===== src/rtl/noc_pkg.sv =====
// Shared types and constants for the NoC output-port arbiter and related
// router blocks (flit layout, arbiter FSM encoding).
package noc_pkg;

   localparam int FLIT_W   = 16;
   localparam int HEAD_BIT = 15;
   localparam int TAIL_BIT = 14;

   typedef logic [FLIT_W-1:0] flit_t;

   typedef enum logic [1:0] {
      IDLE    = 2'd0,
      ISSUE   = 2'd1,
      CAPTURE = 2'd2
   } arb_state_t;

   // True when the flit closes a packet (also true for a head+tail flit).
   function automatic logic is_tail(input flit_t f);
      return f[TAIL_BIT];
   endfunction

endpackage


===== src/rtl/noc_output_arbiter_rr_picker.sv =====
// rr_picker: combinational round-robin selector. Searches the request vector
// starting at ptr and wrapping modulo N; returns a one-hot grant and a found
// flag. Shared with the VC allocator, so it carries no arbiter-specific state.
module rr_picker
   import noc_pkg::*;
#(
   parameter int N     = 5,
   parameter int PTR_W = 3
) (
   input  logic [N-1:0]     req,
   input  logic [PTR_W-1:0] ptr,
   output logic [N-1:0]     grant,
   output logic             found
);

   // First requester at or after ptr (circularly) wins.
   always_comb begin
      grant = '0;
      found = 1'b0;
      for (int k = 0; k < N; k++) begin
         int   idx;
         logic hit_s;
         idx        = (int'(ptr) + k) % N;
         hit_s      = req[idx] & ~found;
         grant[idx] = grant[idx] | hit_s;
         found      = found | hit_s;
      end
   end

endmodule


===== src/rtl/noc_output_arbiter.sv =====
// noc_output_arbiter: wormhole output-port arbiter. Picks an input buffer
// round-robin, drains it one flit per two cycles (read, then capture) under
// downstream credit flow control, and holds the grant from head to tail.
// Optional build macro ARB_FLIT_CNT_EN adds a 32-bit forwarded-flit counter
// on port flit_cnt_o.
module noc_output_arbiter
   import noc_pkg::*;
#(
   parameter int NUM_IN  = 5,
   parameter int FLIT_W  = 16,
   parameter int CREDITS = 8
) (
   input  logic                     clk,
   input  logic                     reset,
   input  logic [NUM_IN-1:0]        in_empty_i,
   input  logic [NUM_IN-1:0]        in_valid_i,
   input  logic [NUM_IN*FLIT_W-1:0] in_data_i,
   output logic [NUM_IN-1:0]        in_read_o,
   output logic                     out_valid_o,
   output logic [FLIT_W-1:0]        out_data_o,
   input  logic                     out_credit_i,
   output logic [NUM_IN-1:0]        grant_o,
   output logic                     busy_o
`ifdef ARB_FLIT_CNT_EN
   ,output logic [31:0]             flit_cnt_o
`endif
);

   localparam int PTR_W = (NUM_IN > 1) ? $clog2(NUM_IN) : 1;
   localparam int CNT_W = $clog2(CREDITS + 1);
   localparam logic [CNT_W-1:0] CRED_MAX  = CNT_W'(CREDITS);
   localparam logic [PTR_W-1:0] LAST_IDX  = PTR_W'(NUM_IN - 1);

   arb_state_t              state_r;
   arb_state_t              state_nxt_s;
   logic [NUM_IN-1:0]       grant_r;
   logic [PTR_W-1:0]        rr_ptr_r;
   logic [CNT_W-1:0]        credits_r;
   logic                    out_valid_r;
   logic [FLIT_W-1:0]       out_data_r;

   logic [NUM_IN-1:0]       req_s;
   logic [NUM_IN-1:0]       pick_s;
   logic                    found_s;
   logic [PTR_W-1:0]        g_idx_s;
   logic [PTR_W-1:0]        nxt_ptr_s;
   logic [FLIT_W-1:0]       cap_flit_s;
   logic                    issue_s;
   logic                    capture_s;
   logic                    tail_s;

   assign req_s = ~in_empty_i;

   rr_picker #(
      .N     (NUM_IN),
      .PTR_W (PTR_W)
   ) u_picker (
      .req   (req_s),
      .ptr   (rr_ptr_r),
      .grant (pick_s),
      .found (found_s)
   );

   // Binary index of the current owner (grant is one-hot or zero).
   always_comb begin
      g_idx_s = '0;
      for (int i = 0; i < NUM_IN; i++) begin
         g_idx_s = g_idx_s | (grant_r[i] ? PTR_W'(i) : PTR_W'(0));
      end
   end

   // Per-cycle qualifiers: read issue, flit capture, tail detect, next pointer.
   always_comb begin
      cap_flit_s = in_data_i[int'(g_idx_s)*FLIT_W +: FLIT_W];
      issue_s    = (state_r == ISSUE) && !in_empty_i[g_idx_s] && (credits_r != '0);
      capture_s  = (state_r == CAPTURE) && in_valid_i[g_idx_s];
      tail_s     = cap_flit_s[TAIL_BIT];
      if (g_idx_s == LAST_IDX) begin
         nxt_ptr_s = '0;
      end else begin
         nxt_ptr_s = g_idx_s + PTR_W'(1);
      end
   end

   // Read strobe goes only to the owner, only in the cycle a read is issued.
   always_comb begin
      in_read_o = '0;
      if (issue_s) begin
         in_read_o = grant_r;
      end else begin
         in_read_o = '0;
      end
   end

   // Next-state logic: one read then one capture per flit until the tail.
   always_comb begin
      state_nxt_s = state_r;
      case (state_r)
         IDLE: begin
            if (found_s) begin
               state_nxt_s = ISSUE;
            end else begin
               state_nxt_s = IDLE;
            end
         end
         ISSUE: begin
            if (issue_s) begin
               state_nxt_s = CAPTURE;
            end else begin
               state_nxt_s = ISSUE;
            end
         end
         CAPTURE: begin
            if (capture_s) begin
               state_nxt_s = tail_s ? IDLE : ISSUE;
            end else begin
               state_nxt_s = CAPTURE;
            end
         end
         default: state_nxt_s = IDLE;
      endcase
   end

   // State register.
   always_ff @(posedge clk) begin
      if (reset) begin
         state_r <= IDLE;
      end else begin
         state_r <= state_nxt_s;
      end
   end

   // Grant lock and round-robin pointer: set on pick, released after the tail.
   always_ff @(posedge clk) begin
      if (reset) begin
         grant_r  <= '0;
         rr_ptr_r <= '0;
      end else if ((state_r == IDLE) && found_s) begin
         grant_r  <= pick_s;
      end else if (capture_s && tail_s) begin
         grant_r  <= '0;
         rr_ptr_r <= nxt_ptr_s;
      end
   end

   // Downstream credit counter: debit per read, credit per return pulse.
   always_ff @(posedge clk) begin
      if (reset) begin
         credits_r <= CRED_MAX;
      end else begin
         case ({issue_s, out_credit_i})
            2'b10:   credits_r <= credits_r - CNT_W'(1);
            2'b01:   credits_r <= (credits_r == CRED_MAX) ? credits_r : credits_r + CNT_W'(1);
            default: credits_r <= credits_r;
         endcase
      end
   end

   // Output flit register: one-cycle valid pulse per captured flit.
   always_ff @(posedge clk) begin
      if (reset) begin
         out_valid_r <= 1'b0;
         out_data_r  <= '0;
      end else begin
         out_valid_r <= capture_s;
         if (capture_s) begin
            out_data_r <= cap_flit_s;
         end
      end
   end

`ifdef ARB_FLIT_CNT_EN
   logic [31:0] flit_cnt_r;

   // Forwarded-flit counter; wraps naturally at 2^32.
   always_ff @(posedge clk) begin
      if (reset) begin
         flit_cnt_r <= 32'd0;
      end else if (capture_s) begin
         flit_cnt_r <= flit_cnt_r + 32'd1;
      end
   end

   assign flit_cnt_o = flit_cnt_r;
`endif

   assign out_valid_o = out_valid_r;
   assign out_data_o  = out_data_r;
   assign grant_o     = grant_r;
   assign busy_o      = (state_r != IDLE);

endmodule


===== config.mk =====
export PLATFORM = asap7
export DESIGN_NAME = noc_output_arbiter
export DESIGN_NICKNAME = d
export VERILOG_FILES = /design/src/rtl/noc_pkg.sv /design/src/rtl/noc_output_arbiter_rr_picker.sv /design/src/rtl/noc_output_arbiter.sv
export SDC_FILE = /design/constraint.sdc
export NUM_CORES = 1
export LEC_CHECK = 0
export BUFFER_PORTS_ARGS = -buffer_cell BUFx4_ASAP7_75t_R
export CAP_MARGIN = 30
export CELL_PAD_IN_SITES_DETAIL_PLACEMENT = 0
export CELL_PAD_IN_SITES_GLOBAL_PLACEMENT = 1
export CORE_UTILIZATION = 36
export CORNER = BC
export CTS_BUF_LIST = BUFx2_ASAP7_75t_R BUFx4_ASAP7_75t_R BUFx8_ASAP7_75t_R
export DETAILED_ROUTE_END_ITERATION = 10
export PLACE_DENSITY_LB_ADDON = 0.1
export SLEW_MARGIN = 20
export SYNTH_ARGS = -nofsm -noshare
export SYNTH_HDL_FRONTEND = slang
export SYNTH_HIERARCHICAL = 1
export SYNTH_MINIMUM_KEEP_SIZE = 0
export SYNTH_SLANG_ARGS = --single-unit

===== constraint.sdc =====
# times in ps, capacitances in fF
create_clock -name clk -period 301 [get_ports clk]
set_clock_uncertainty 10 [all_clocks]
set_input_delay 30.1 -clock clk [delete_from_list [all_inputs] [get_ports clk]]
set_output_delay 30.1 -clock clk [all_outputs]
set_load 2 [all_outputs]

# Word-level counts from Yosys, hierarchy flattened
# Memory sizes are Yosys's and may differ from the RTL's.
# Cells that the tools add are included.
# op_classes
eq_ne	7
n_div	5
n_bitwise	23
n_lt_le_gt_ge	11
n_addsub	7
n_shift	1
n_reduce_logical	18
mux	62
# op_table
operator	count
>= comparator 32 x 1 -> 1 bit (second input constant)	5
< comparator 32 x 5 -> 1 bit (second input constant)	5
remainder unit 32 x 4 -> 32 bit (second input constant)	4
indexed part select 80 x 8 -> 16 bit	1
binary-select mux 1 bit (select 3 bit)	11
remainder unit 4 x 4 -> 32 bit (second input constant)	1
2-to-1 mux 1 bit	30
bitwise mux 5 bit	4
demux 1 bit (select 3 bit)	5
2-to-1 mux 5 bit	3
logical AND 1 bit	10
OR 1 bit	9
adder 3 x 2 -> 4 bit (second input constant)	2
2-to-1 mux 2 bit	4
one-hot mux 4 bit (2 select lines)	1
2-to-1 mux 3 bit	2
one-hot mux 2 bit (3 select lines)	1
nonzero test 2 bit	3
bitwise AND 5 bit	1
inverter 1 bit	5
inverter 5 bit	1
adder 3 x 1 -> 4 bit (second input constant)	1
adder 3 x 3 -> 4 bit (second input constant)	1
adder 4 x 1 -> 4 bit (second input constant)	1
other kinds (17)	23
# totals
elab_cells	141
mem_count	1
out_inout_bits	28
in_bits	93
regBits	31
romBits	8
# mem_list
memory	words	width	read_ports	rd_clocked_by_memory_dff	wr	line	text
(name not given)	8	1	1	0	0	noc_output_arbiter_rr_picker.sv:25	grant[idx] = grant[idx] | hit_s;

# Logic depth before layout (Yosys ltp)
# Gate-level depths: netlist of run 1.
# logic_depth
depth_word	27
depth_mapped	15
mapped_depth_nobuf	12

# Modules after synthesis
# Netlist of run 1, hierarchy kept.
# by_module_without_submodules
module	cells_per_inst	area_each_um2	instances	seq_area_each_um2
noc_output_arbiter	300	34.963	1	9.040
rr_picker	113	12.145	1	0.000

# Worst setup path after synthesis of run 1
# No wires, ideal clock.
# synth_timing
kind	register to register
from	reg rr_ptr_r[0]
to	reg grant_r[3], in the netlist grant_o[3]
path_stages_with_launch	15
required_time_ps	275.6
synth_period_minus_slack_ps	303.3
setup_time_ps	15.4
t_arrival_ps	277.9
setup_slack_ps	-2.3
n_path_buf	2
path_cell_list	DFFHQNx1 -> INVx1 -> INVx2 -> BUFx6f -> AND2x4 -> AO221x1 -> OAI22x1 -> AND4x2 -> INVx1 -> OR2x2 -> AND3x1 -> BUFx2 -> OR3x1 -> INVx1 -> AO32x1
# synth_via
elab_cells_between_ends	89
classes_between	add/sub: 4; div: 5; order compare: 10; mux: 44; bitwise: 18; reduce/logical: 7; memory: 1
# synth_lines
element	line	text
from (decl)	noc_output_arbiter.sv:37	logic [PTR_W-1:0] rr_ptr_r;
from (signal assigned)	noc_output_arbiter.sv:142	rr_ptr_r <= nxt_ptr_s;
adder 3 x 1 -> 4 bit or remainder unit 4 x 4 -> 32 bit (tied branches)	noc_output_arbiter_rr_picker.sv:23	idx = (int'(ptr) + k) % N;
remainder unit 32 x 4 -> 32 bit or binary-select mux 1 bit (select 3 bit) (tied branches)	noc_output_arbiter_rr_picker.sv:23, noc_output_arbiter_rr_picker.sv:24	
binary-select mux 1 bit (select 3 bit) or 2-to-1 mux 1 bit (tied branches)	noc_output_arbiter_rr_picker.sv:24	hit_s = req[idx] & ~found;
2-to-1 mux 1 bit (not written as such)	noc_output_arbiter_rr_picker.sv:24	
2-to-1 mux 1 bit (not written as such) or inverter 1 bit (tied branches)	noc_output_arbiter_rr_picker.sv:24	
bitwise AND 1 bit	noc_output_arbiter_rr_picker.sv:24	
OR 1 bit	noc_output_arbiter_rr_picker.sv:26	found = found | hit_s;
inverter 1 bit	noc_output_arbiter_rr_picker.sv:24	
[3 not listed]	n/a	
bitwise AND 1 bit	noc_output_arbiter_rr_picker.sv:24	
OR 1 bit	noc_output_arbiter_rr_picker.sv:26	
inverter 1 bit	noc_output_arbiter_rr_picker.sv:24	
bitwise AND 1 bit	noc_output_arbiter_rr_picker.sv:24	
OR 1 bit *	noc_output_arbiter_rr_picker.sv:26	
named net found_s	noc_output_arbiter.sv:44	logic found_s;
logical AND 1 bit *	noc_output_arbiter.sv:138	end else if ((state_r == IDLE) && found_s) begin
2-to-1 mux 5 bit or nonzero test 2 bit (tied branches)	n/a	
to (signal assigned)	noc_output_arbiter.sv:139	grant_r <= pick_s;
to (decl)	noc_output_arbiter.sv:36	logic [NUM_IN-1:0] grant_r;
# Mark *: on every way through the listed nets, which the timed path passes. The rest lies on a longest branch. The select of a mux whose other input is x is not followed.
# A chain may end at the register's enable or synchronous reset.

# Worst setup path after layout of run 1
# layout_timing
from	reg rr_ptr_r[2]
to	reg grant_r[2], in the netlist grant_o[2]
# Same word-level chain as after synthesis.

==> results of run 1 <==
==> worst max-delay path, delay by kind of cell (launching register included) <==
kind / cells / cell delay (ps)
AOI/OAI and AO/OA: 3 / 58
and+or+nand+nor: 5 / 118
buffers and inverters: 5 / 53
DFF: 1 / 39
==> through the flow <==
stage	power (µW)	cells	area [µm²]	hold WS [ps]	worst slack, ps
3_5_place_dp	608.1	608	60.65	31.77	0.3209
6_report	714.4	617	61.48	8.519	11.38
4_1_cts	715.7	617	61.47	7.585	4.358
2_1_floorplan	516.3	413	47.12	29.13	1.085
3_3_place_gp	607.1	608	60.65	31.46	3.979
5_1_grt	738.7	617	61.48	8.248	0.3401
==> state kept, by name, summed over array words and instances, names as in the netlist <==
signal and flops:
grant_o 5, out_data_o 16, rr_ptr_r 3, credits_r 4
state_r 2, out_valid_o 1
==> synth_stat cells (9+ instances only) <==
| cell | instances |
|---|---|
| DFFHQNx1_ASAP7_75t_R | 31 |
| OR3x1_ASAP7_75t_R | 9 |
| OA211x2_ASAP7_75t_R | 22 |
| AO32x1_ASAP7_75t_R | 12 |
| INVx1_ASAP7_75t_R | 44 |
| AO22x1_ASAP7_75t_R | 47 |
| BUFx6f_ASAP7_75t_R | 10 |
| BUFx2_ASAP7_75t_R | 18 |
| AO21x1_ASAP7_75t_R | 52 |
| OA21x2_ASAP7_75t_R | 11 |
| AND3x1_ASAP7_75t_R | 17 |
| AND2x2_ASAP7_75t_R | 43 |
==> area by class of cell <==
type                            count  area (µm²)  area share
Clock buffer                        5      0.5103    0.008300
Clock inverter                      3      0.2333    0.003794
Inverter                           51       2.435     0.03960
Multi-Input combinational cell    296       32.11      0.5222
Sequential cell                    31       9.040      0.1470
Tap cell                           84       2.449     0.03984
Timing Repair Buffer              147       14.71      0.2393
==> worst max-delay path by stage <==
stage	start	slack, ps	to	cells past startpoint
after floorplan	rr_ptr_r[1]$_SDFFE_PP0P_	1	grant_o[3]$_SDFFE_PP0P_	14
after global placement	rr_ptr_r[2]$_SDFFE_PP0P_	4	grant_o[0]$_SDFFE_PP0P_	13
after detailed placement	rr_ptr_r[2]$_SDFFE_PP0P_	0.3	grant_o[3]$_SDFFE_PP0P_	13
after CTS	rr_ptr_r[0]$_SDFFE_PP0P_	4	grant_o[3]$_SDFFE_PP0P_	13
after global routing	rr_ptr_r[0]$_SDFFE_PP0P_	0.3	grant_o[3]$_SDFFE_PP0P_	13
final	rr_ptr_r[2]$_SDFFE_PP0P_	11	grant_o[2]$_SDFFE_PP0P_	13
==> layer usage <==
metal | share of wire | vias to the layer above | global-route usage
M7 | 0 | - | 0
M6 | 0 | 0 | 0
M5 | 0.078 | 0 | 0.04919
M4 | 0.084 | 73 | 0.02685
M3 | 0.43 | 251 | 0.1503
M2 | 0.41 | 2227 | 0.2103
M1 | - | 1758 | -
==> what timing repair did <==
item	in CTS	in global routing
resized for setup	0	1
endpoints found under the setup margin	0	5
hold endpoints to repair	2	0
setup buffers	0	0
hold buffers	1	0
==> cells by family after synthesis <==
kind of cell | Yosys count
compound gates | 179
fa+ha+maj | 2
buf+inv | 86
flops | 31
simple gates | 115
==> power by group <==
group / switching (µW) / internal (µW)
sequential: 21.1 / 192
combinational: 178 / 212
clock: 66.3 / 45.4
total: 265 / 449
==> impl_results.md, run 1 <==
- Starting utilization of the core area: 0.3646
- Post-Synthesis Net Count: 507
- Total global routing track utilization: 0.08827
- RSZ-0062 raised after global routing: no
- Sink count of the clock tree: 31
- CP Data Arrival Time: between 300 and 400 ps
- Fillers: ~720
- Worst Reg-to-Reg Cells: 13
- Pin count of the biggest net entering global routing: 26
- Kind of end point of the critical path: flop
- Register bit total from synthesis: 31
- Hold path startpoint: reset
- Simple-gate area share of the yosys netlist: 0.2334
- Crit-path most repeated cell: INVx1_ASAP7_75t_R
- Synth area leaders: DFFHQNx1_ASAP7_75t_R, AO22x1_ASAP7_75t_R, AO21x1_ASAP7_75t_R, AND2x2_ASAP7_75t_R, OA211x2_ASAP7_75t_R
- Worst-case clock buffer depth: 2
- Category of the most critical setup path: flop to flop
- Endpoint of the lowest-slack register-to-register path: grant_o[2]$_SDFFE_PP0P_
- Number of nets with antenna violations after routing: 0
- Aggregate routed wire length: 1329 µm
- Dominant combinational cell family by area after synthesis: compound AO/OA/AOI/OAI gates
- Share of cells above drive strength 1: 0.4991
- Xor/xnor cell area share of the yosys netlist: 0
- Tcrit/Tclk final: 0.9622
- Most common cell after layout, fill and taps aside: BUFx4_ASAP7_75t_R
- Post-synthesis cell type count: 41
- Area added between synthesis and finish: 30.52%
- Commonest register cell after synthesis: DFFHQNx1_ASAP7_75t_R
- Antenna diodes: 0
- Portion of the post-synthesis area used by sequential elements: 0.1919
- Wl on M2: 546 µm
- Power per Cell Area: roughly 12000 mW/mm²
- Number of warnings printed during yosys synthesis: 33
- Iteration count of the initial detailed-routing pass: 4
- Reg clk slew, reported paths: 18 ps
- Input/output buffers: 120
- Detailed placement HPWL: 1072 µm
- Worst slew margin: 0.7682
- Cell with the largest stage delay on the worst path: DFFHQNx1_ASAP7_75t_R
- Hold Crit Endpoint: out_data_o[14]$_SDFFE_PP0P_
- Max Transition Viols Final: 0
- Die width: 13.44 µm
- Startpoint of the most critical register-to-register path: rr_ptr_r[2]$_SDFFE_PP0P_
- Die Y: 13.44 µm
- Flop2flop setup slack: about 11 ps
- Leakage dissipation: 0.04160 µW
- Final-stage net count: 626
- Die area: roughly 180 µm²
- Minimum clock period after layout: 289.6 ps
- Tightest Pin Transition: 74.17 ps
- Clock latency reported for the late side of the worst-skew pair: 42 ps
- Area share of the leading cell type in the synthesized netlist: 0.1919
- Boundary Pins: ~120
- Crit-path cells: INVx1 -> BUFx6f -> INVx5 -> OR4x1 -> OA211x2 -> AOI22x1 -> AND4x2 -> INVx1 -> OR2x2 -> AND3x2 -> OR3x1 -> INVx1 -> AO32x1
- Delay contributed by the slowest stage of the critical path: between 30 and 40 ps
- Core ar.: 129.2 µm²
- Cell row count: between 40 and 50
- Post-Syn Area: 47.11 µm²
- Commonest non-fill, non-tap cells in the layout: BUFx4_ASAP7_75t_R, AO21x1_ASAP7_75t_R, AO22x1_ASAP7_75t_R
- Compound-Gate Fraction of Synth Area: 0.4407
- Cell accounting for the most synthesized area: DFFHQNx1_ASAP7_75t_R
- Type of the worst min-delay path: input port to flop
- Maximum clock frequency: 3453 MHz
- Wire length of the first global-routing pass: 2055 µm
- Adder-cell share of the synthesized area: 0.007119
- Detailed router's first-iteration violation count: about 110
- Worst IR Drop VDD: around 0.0029 V
- Root buffer cell: BUFx4_ASAP7_75t_R
- Final core utilization: 0.4759
- Startpoint kind of the worst setup timing path: flop
- Total clock buffers created by CTS: 5
- Final-layout setup total negative slack: 0 ps
- Vias in the first global route: 4134
- Drt drc: 0
- Critical path required time: 325 ps
- Count of vias placed by the detailed router: 4309
- Clock tree from TritonCTS: built
- Routed length on M3: 566 µm
- H-tree lvl count: 2
- Average routed wire per standard cell: 2.154 µm
- Synth Instances: roughly 410
- Number of hold violations in the final report: 0
- Cells on Worst Hold Path: 3
- Asr flop ratio synth: 0
- Total of max-cap violations: 0
- GPL Wtd Cong: between 0.5 and 0.6
- Routed via count divided by cell count: 6.984
- Outcome: finished clean
- Routed M4 length: 112 µm
- Total global routing overflow: 0
- Post-Synthesis Mean Instance Area: 0.1141 µm²
- Final count of negative-setup-slack endpoints: 0
- Crit path max fanout: 14
Power figures use the tool's default switching activity.
==> run 2: changes to the inputs <==
ABC_AREA = 1   (was default)
CORE_UTILIZATION = 37   (was 36)
CTS_BUF_LIST = BUFx16f_ASAP7_75t_R   (was BUFx2_ASAP7_75t_R BUFx4_ASAP7_75t_R BUFx8_ASAP7_75t_R)
==> impl_results.md, run 2 <==
- Outcome: finished clean (unchanged)
- Detailed placement HPWL: 1078 µm (was 1072 µm)
- Crit-path leading delay family: simple AND/OR/NAND/NOR gates (unchanged)
- Most frequent cell after synthesis: INVx1_ASAP7_75t_R (was AO21x1_ASAP7_75t_R)
- Tightest Pin Transition: 122.6 ps (was 74.17 ps)
- Cell with the largest stage delay on the worst path: DFFHQNx1_ASAP7_75t_R (unchanged)
- GPL Wtd Cong: 0.5633 (was 0.5799)
- Crit-path cells: INVx1 -> INVx5 -> NOR2x1 -> NOR2x2 -> NOR2x1 -> NOR2x1 -> NAND2x1 -> AOI21x1 -> NAND3x2 -> BUFx3 -> NOR2x2 -> NAND3x1 -> NAND2x2 -> NAND2x1 -> AOI21x1 (was INVx1 -> BUFx6f -> INVx5 -> OR4x1 -> OA211x2 -> AOI22x1 -> AND4x2 -> INVx1 -> OR2x2 -> AND3x2 -> OR3x1 -> INVx1 -> AO32x1)
- Category of the most critical setup path: flop to flop (unchanged)
- Total clock buffers created by CTS: 5 (unchanged)
- Critical path required time: 316 ps (was 325 ps)
- CP Data Arrival Time: 305 ps (was 314 ps)
- Synth Instances: 463 (was 413)
- Portion of the post-synthesis area used by sequential elements: 0.1704 (was 0.1919)
- Number of hold violations in the final report: 0 (unchanged)
- Part of the power in combinational logic: 0.551 (was 0.545)
- Top post-synthesis cells by count: INVx1_ASAP7_75t_R, NAND2x1_ASAP7_75t_R, OA21x2_ASAP7_75t_R (was AO21x1_ASAP7_75t_R, AO22x1_ASAP7_75t_R, INVx1_ASAP7_75t_R)
- Internal power: 612.6 µW (was 449.4 µW)
- Root buffer cell: BUFx16f_ASAP7_75t_R (was BUFx4_ASAP7_75t_R)
- Post-Synthesis Mean Instance Area: 0.1146 µm² (was 0.1141 µm²)
- Minimum clock period after layout: 290.2 ps (was 289.6 ps)
- Kind of end point of the critical path: flop (unchanged)
- Total of max-cap violations: 0 (unchanged)
- Crit path buf inv count: 3 (was 5)
- Reg clk slew, reported paths: 8 ps (was 18 ps)
- Drt drc: 0 (unchanged)
- Area added between synthesis and finish: 31.11% (was 30.52%)
- Final-stage net count: 686 (was 626)
- Post-layout instance area: 69.56 µm² (was 61.48 µm²)
- Core ar.: 141.8 µm² (was 129.2 µm²)
- Most common cell after layout, fill and taps aside: BUFx4_ASAP7_75t_R (unchanged)
- Starting utilization of the core area: 0.3742 (was 0.3646)
- Antenna diodes: 0 (unchanged)
- Wire length of the first global-routing pass: 2086 µm (was 2055 µm)
- Die width: 13.97 µm (was 13.44 µm)
- Final std cells w/o fill: 681 (was 617)
- Final-layout setup total negative slack: 0 ps (unchanged)
- Routed via count divided by cell count: 6.461 (was 6.984)
- Final count of negative-setup-slack endpoints: 0 (unchanged)
- Sequential share of power: 0.224 (was 0.299)
- Asr flop ratio synth: 0 (unchanged)
- Psw: 409.7 µW (was 264.9 µW)
- Cell row count: 44 (was 42)
- Sink count of the clock tree: 31 (unchanged)
- Cell accounting for the most synthesized area: DFFHQNx1_ASAP7_75t_R (unchanged)
- Total global routing track utilization: 0.08374 (was 0.08827)
- Input/output buffers: 120 (unchanged)
- RSZ-0062 raised after global routing: no (unchanged)
- Switching share of power: 0.4007 (was 0.3708)
- Worst IR Drop VDD: 0.004087 V (was 0.002900 V)
- Placement Cell Area: 67.48 µm² (was 60.65 µm²)
- Count of vias placed by the detailed router: 4400 (was 4309)
- Power per Cell Area: 14700 mW/mm² (was 11620 mW/mm²)
- Iteration count of the initial detailed-routing pass: 3 (was 4)
- Maximum clock frequency: 3446 MHz (was 3453 MHz)
- Total global routing overflow: 0 (unchanged)
- Crit path max fanout: 8 (was 14)
- Fillers: 836 (was 716)
- Boundary Pins: 121 (unchanged)
- Type of the worst min-delay path: input port to flop (unchanged)
- Flop2flop setup slack: 11 ps (about the same)
- Average routed wire per standard cell: 1.952 µm (was 2.154 µm)
- Post-Syn Area: 53.06 µm² (was 47.11 µm²)
- H-tree lvl count: 2 (unchanged)
- Worst slew margin: 0.6168 (was 0.7682)
- Synth area leaders: DFFHQNx1_ASAP7_75t_R, AOI21x1_ASAP7_75t_R, OA21x2_ASAP7_75t_R, NAND2x1_ASAP7_75t_R, NOR2x1_ASAP7_75t_R (was DFFHQNx1_ASAP7_75t_R, AO22x1_ASAP7_75t_R, AO21x1_ASAP7_75t_R, AND2x2_ASAP7_75t_R, OA211x2_ASAP7_75t_R)
- Commonest register cell after synthesis: DFFHQNx1_ASAP7_75t_R (unchanged)
- Worst setup slack after layout: 10.82 ps (was 11.38 ps)
- Area share of the leading cell type in the synthesized netlist: 0.1704 (was 0.1919)
- Pin count of the biggest net entering global routing: 27 (was 26)
- Share of cells above drive strength 1: 0.4283 (was 0.4991)
- Crit-path most repeated cell: NOR2x1_ASAP7_75t_R (was INVx1_ASAP7_75t_R)
- Detailed router's first-iteration violation count: 35 (was 106)
- Die Y: 13.97 µm (was 13.44 µm)
- Aggregate routed wire length: 1329 µm (unchanged)
- Register bit total from synthesis: 31 (unchanged)
- Clock latency reported for the late side of the worst-skew pair: 32 ps (was 42 ps)
- Tcrit/Tclk final: 0.9640 (was 0.9622)
- Startpoint kind of the worst setup timing path: flop (unchanged)
- Number of nets with antenna violations after routing: 0 (unchanged)
- Die area: 195.3 µm² (was 180.6 µm²)
- Leakage dissipation: 0.04532 µW (was 0.04160 µW)
- Post-synthesis cell type count: 35 (was 41)
- Max Transition Viols Final: 0 (unchanged)
- Vias in the first global route: 4199 (was 4134)
- Clock tree from TritonCTS: built (unchanged)
- Final core utilization: 0.4906 (was 0.4759)
- Commonest non-fill, non-tap cells in the layout: BUFx4_ASAP7_75t_R, INVx1_ASAP7_75t_R, NAND2x1_ASAP7_75t_R (was BUFx4_ASAP7_75t_R, AO21x1_ASAP7_75t_R, AO22x1_ASAP7_75t_R)
- Post-Synthesis Net Count: 557 (was 507)
- Max FFs per register: 16 (unchanged)
- Cell total after placement: 670 (was 608)
- Power share of the clock group: 0.224 (was 0.156)
- Number of warnings printed during yosys synthesis: 33 (unchanged)
- Worst-case clock buffer depth: 2 (unchanged)
- Place WS: 8.082 ps (was 0.3209 ps)
- Delay contributed by the slowest stage of the critical path: 33 ps (was 39 ps)
-- run 2: cell type report --
class | instances | area (µm²) | share of cell area
tap | 88 | 2.566 | 0.03689
inverter | 72 | 3.645 | 0.05240
sequential | 31 | 9.054 | 0.1302
clock inverter | 3 | 0.1895 | 0.002725
clock buffer | 5 | 1.604 | 0.02306
multi-input combinational | 338 | 38.16 | 0.5485
timing repair buffer | 144 | 14.35 | 0.2062
-- run 2: logic make-up after synthesis --
kind of cell	after synthesis	synth area share
buffers and inverters	94	0.1116
adder cells (fa/ha/maj)	1	0.003847
flip-flops	31	0.1704
XOR/XNOR	2	0.006046
AO/OA/AOI/OAI	172	0.3787
AND/OR/NAND/NOR	163	0.3295
-- run 2: power by group through the flow --
stage / sequential, µW / clock, µW / combinational [µW]
final: 229 / 229 / 563
after global routing: 231 / 238 / 591
after CTS: 229 / 232 / 566
after detailed placement: 233 / 0 / 564
after global placement: 233 / 0 / 562
after floorplan: 230 / 0 / 457
-- run 2: final timing paths --
check | from | end | cells past startpoint
max | rr_ptr_r[2]$_SDFFE_PP0P_ | grant_o[4]$_SDFFE_PP0P_ | 15
min | reset | grant_o[4]$_SDFFE_PP0P_ | 2
max reg2reg | rr_ptr_r[2]$_SDFFE_PP0P_ | grant_o[4]$_SDFFE_PP0P_ | 15
min reg2reg | credits_r[0]$_SDFFE_PP0P_ | credits_r[0]$_SDFFE_PP0P_ | 1
-- run 2: worst register-to-register path: stages, from the launching register on --
cell	delay (ps)
DFFHQNx1_ASAP7_75t_R	33
INVx1_ASAP7_75t_R	25
INVx5_ASAP7_75t_R	15
NOR2x1_ASAP7_75t_R	23
NOR2x2_ASAP7_75t_R	19
NOR2x1_ASAP7_75t_R	16
NOR2x1_ASAP7_75t_R	12
NAND2x1_ASAP7_75t_R	10
AOI21x1_ASAP7_75t_R	16
NAND3x2_ASAP7_75t_R	16
BUFx3_ASAP7_75t_R	23
NOR2x2_ASAP7_75t_R	20
NAND3x1_ASAP7_75t_R	18
NAND2x2_ASAP7_75t_R	8
NAND2x1_ASAP7_75t_R	11
AOI21x1_ASAP7_75t_R	8
-- run 2: metrics by stage --
stage,power [µW],hold slack (ps)
6_report,1022,19.17
5_1_grt,1060,19.75
4_1_cts,1027,17.90
3_5_place_dp,796.8,30.35
3_3_place_gp,794.8,29.63
2_1_floorplan,686.4,28.50
-- run 2: layer usage --
metal  vias to the layer above  track usage  wire, µm
M7                           -            0         0
M6                           0            0         0
M5                           0      0.03519        88
M4                          85      0.01777        93
M3                         219       0.1616       619
M2                        2302       0.1921       528
M1                        1794            -         -
-- run 2: repair_timing --
action                     4_1_cts  5_1_grt
hold buffers                     0        0
setup endpoints to repair        0        8
resized for setup                0        2
setup buffers                    0        3
==> run 3: changes to the inputs <==
CORE_UTILIZATION = 44   (was 37)
clock period = 335 ps   (was 301 ps; I/O delays follow)
==> impl_results.md, run 3 (synthesis gave the netlist of run 2 again) <==
- Outcome: finished clean (unchanged)
- Pin count of the biggest net entering global routing: 27 (unchanged)
- CP Data Arrival Time: 322 ps (was 305 ps)
- Count of vias placed by the detailed router: 4359 (was 4400)
- Worst setup slack after layout: 23.01 ps (was 10.82 ps)
- Number of setup buffers added after CTS: 0 (unchanged)
- Die width: 12.98 µm (was 13.97 µm)
- Max Transition Viols Final: 0 (unchanged)
- Crit-path most repeated cell: AOI21x1_ASAP7_75t_R (was NOR2x1_ASAP7_75t_R)
- Crit-path cells: INVx1 -> INVx8 -> OAI21x1 -> OAI21x1 -> NOR2x2 -> INVx3 -> NAND2x2 -> AOI21x1 -> NAND3x2 -> OR3x1 -> AND3x1 -> AOI21x1 -> NAND2x1 -> AOI21x1 (was INVx1 -> INVx5 -> NOR2x1 -> NOR2x2 -> NOR2x1 -> NOR2x1 -> NAND2x1 -> AOI21x1 -> NAND3x2 -> BUFx3 -> NOR2x2 -> NAND3x1 -> NAND2x2 -> NAND2x1 -> AOI21x1)
- Delay contributed by the slowest stage of the critical path: 35 ps (was 33 ps)
- Max FFs per register: 16 (unchanged)
- Crit path max fanout: 8 (unchanged)
- RSZ-0062 raised after global routing: no (unchanged)
- Internal power: 546.0 µW (was 612.6 µW)
- Crit path buf inv count: 3 (unchanged)
- Tcrit/Tclk final: 0.9313 (was 0.9640)
- Maximum clock frequency: 3205 MHz (was 3446 MHz)
- Minimum clock period after layout: 312.0 ps (was 290.2 ps)
- Psw: 369.5 µW (was 409.7 µW)
- H-tree lvl count: 2 (unchanged)
- FF/Latch Area: 9.040 µm² (was 9.054 µm²)
- Clock tree from TritonCTS: built (unchanged)
- GPL Wtd Cong: 0.5566 (was 0.5633)
- Final count of negative-setup-slack endpoints: 0 (unchanged)
- Input/output buffers: 120 (unchanged)
- Kind of end point of the critical path: flop (unchanged)
- Power share of the clock group: 0.227 (was 0.224)
- Crit-path leading delay family: compound AO/OA/AOI/OAI gates (was simple AND/OR/NAND/NOR gates)
- Sink count of the clock tree: 31 (unchanged)
- Part of the power in combinational logic: 0.548 (was 0.551)
- Detailed placement HPWL: 1052 µm (was 1078 µm)
- Vias in the first global route: 4333 (was 4199)
- Worst-case clock buffer depth: 2 (unchanged)
- Antenna diodes: 0 (unchanged)
- Drt drc: 0 (unchanged)
- Cells on Worst Hold Path: 2 (unchanged)
- Die Y: 12.98 µm (was 13.97 µm)
- Cell row count: 40 (was 44)
- Core ar.: 117.8 µm² (was 141.8 µm²)
- Share of cells above drive strength 1: 0.4141 (was 0.4283)
- Detailed router's first-iteration violation count: 57 (was 35)
- Sequential share of power: 0.225 (was 0.224)
- Cell total after placement: 654 (was 670)
- Root buffer cell: BUFx16f_ASAP7_75t_R (unchanged)
- Die area: 168.5 µm² (was 195.3 µm²)
- Iteration count of the initial detailed-routing pass: 4 (was 3)
- Switching share of power: 0.4036 (was 0.4007)
- Cell with the largest stage delay on the worst path: INVx1_ASAP7_75t_R (was DFFHQNx1_ASAP7_75t_R)
- Critical path required time: 345 ps (was 316 ps)
- Starting utilization of the core area: 0.4504 (was 0.3742)
- Total of max-cap violations: 0 (unchanged)
- Hold Buf Count CTS: 0 (unchanged)
- Fillers: 695 (was 836)
- Average routed wire per standard cell: 1.964 µm (was 1.952 µm)
- Total global routing track utilization: 0.09583 (was 0.08374)
- Tightest Pin Transition: 122.5 ps (was 122.6 ps)
- Worst Reg-to-Reg Cells: 14 (was 15)
- Worst IR Drop VDD: 0.008335 V (was 0.004087 V)
- Flop2flop setup slack: 23 ps (was 11 ps)
- Wire length of the first global-routing pass: 2057 µm (was 2086 µm)
- Leakage dissipation: 0.04404 µW (was 0.04532 µW)
- Post-layout instance area: 68.31 µm² (was 69.56 µm²)
- Boundary Pins: 121 (unchanged)
- Power, Total: 915.5 µW (was 1022 µW)
- Routed via count divided by cell count: 6.585 (was 6.461)
- Final-layout setup total negative slack: 0 ps (unchanged)
- Place WS: 27.18 ps (was 8.082 ps)
- Area taken by multi-input logic gates: 38.10 µm² (was 38.16 µm²)
- Worst slew margin: 0.6170 (was 0.6168)
- Commonest non-fill, non-tap cells in the layout: BUFx4_ASAP7_75t_R, INVx1_ASAP7_75t_R, NAND2x1_ASAP7_75t_R (unchanged)
- Total global routing overflow: 0 (unchanged)
- Startpoint kind of the worst setup timing path: flop (unchanged)
- Hold Crit Endpoint: rr_ptr_r[2]$_SDFFE_PP0P_ (was grant_o[4]$_SDFFE_PP0P_)
- Category of the most critical setup path: flop to flop (unchanged)
- Number of hold violations in the final report: 0 (unchanged)
- Final-stage net count: 675 (was 686)
- Type of the worst min-delay path: input port to flop (unchanged)
- Clock latency reported for the late side of the worst-skew pair: 32 ps (about the same)
- Reg clk slew, reported paths: 8 ps (about the same)
- Total clock buffers created by CTS: 5 (unchanged)
- Power per Cell Area: 13400 mW/mm² (was 14700 mW/mm²)
- Final std cells w/o fill: 662 (was 681)
- Endpoint of the lowest-slack register-to-register path: grant_o[2]$_SDFFE_PP0P_ (was grant_o[4]$_SDFFE_PP0P_)
- Area added between synthesis and finish: 28.74% (was 31.11%)
- Number of nets with antenna violations after routing: 0 (unchanged)
- Aggregate routed wire length: 1300 µm (was 1329 µm)
- Most common cell after layout, fill and taps aside: BUFx4_ASAP7_75t_R (unchanged)
- Hold path startpoint: reset (unchanged)
- Startpoint of the most critical register-to-register path: rr_ptr_r[0]$_SDFFE_PP0P_ (was rr_ptr_r[2]$_SDFFE_PP0P_)
- Placement Cell Area: 66.51 µm² (was 67.48 µm²)
- PostCTS Resize Cnt: 0 (unchanged)
==> run 3: cell count changes in the layout (fill, tap and decap cells not counted), sizes merged <==
cell	before	now
BUF	149	138
==> run 3: worst max-delay path by stage <==
stage,startpoint,endpoint,slack [ps],cells after the start
final,rr_ptr_r[0]$_SDFFE_PP0P_,grant_o[2]$_SDFFE_PP0P_,23,14
after global routing,rr_ptr_r[0]$_SDFFE_PP0P_,grant_o[2]$_SDFFE_PP0P_,10,14
after CTS,rr_ptr_r[0]$_SDFFE_PP0P_,grant_o[3]$_SDFFE_PP0P_,25,14
after detailed placement,rr_ptr_r[0]$_SDFFE_PP0P_,grant_o[2]$_SDFFE_PP0P_,27,14
after floorplan,rr_ptr_r[1]$_SDFFE_PP0P_,grant_o[0]$_SDFFE_PP0P_,19,15
after global placement,rr_ptr_r[0]$_SDFFE_PP0P_,grant_o[0]$_SDFFE_PP0P_,32,14
==> run 3: area by class of cell <==
class                           instances  share of cell area
Inverter                               72             0.05272
Clock buffer                            5             0.02348
Tap cell                               80             0.03415
Sequential cell                        31              0.1323
Clock inverter                          3            0.002775
Multi-Input combinational cell        338              0.5577
Timing Repair Buffer                  133              0.1968
==> run 3: layer usage <==
metal  global-route usage  wire (µm)  up-vias
M7                      0          0        -
M6                      0          0        0
M5                0.03609         82        2
M4                0.02895        120       82
M3                 0.1829        593      233
M2                 0.2216        503     2271
M1                      -          -     1771
==> run 3: per-stage QoR <==
| step | hold slack, ps | util |
|---|---|---|
| 2_1_floorplan | 28.50 | - |
| 3_3_place_gp | 29.20 | 0.5646 |
| 3_5_place_dp | 30.75 | 0.5646 |
| 4_1_cts | 20.43 | 0.5798 |
| 5_1_grt | 22.39 | 0.5798 |
| 6_report | 22.29 | 0.5798 |
==> run 3: power by group through the flow <==
| stage | Combinational [µW] | Sequential, µW | Clock, µW |
|---|---|---|---|
| 5_1_grt | 526 | 207 | 215 |
| 2_1_floorplan | 406 | 206 | 0 |
| 3_3_place_gp | 500 | 209 | 0 |
| 3_5_place_dp | 503 | 209 | 0 |
| 6_report | 502 | 206 | 208 |
| 4_1_cts | 504 | 206 | 209 |
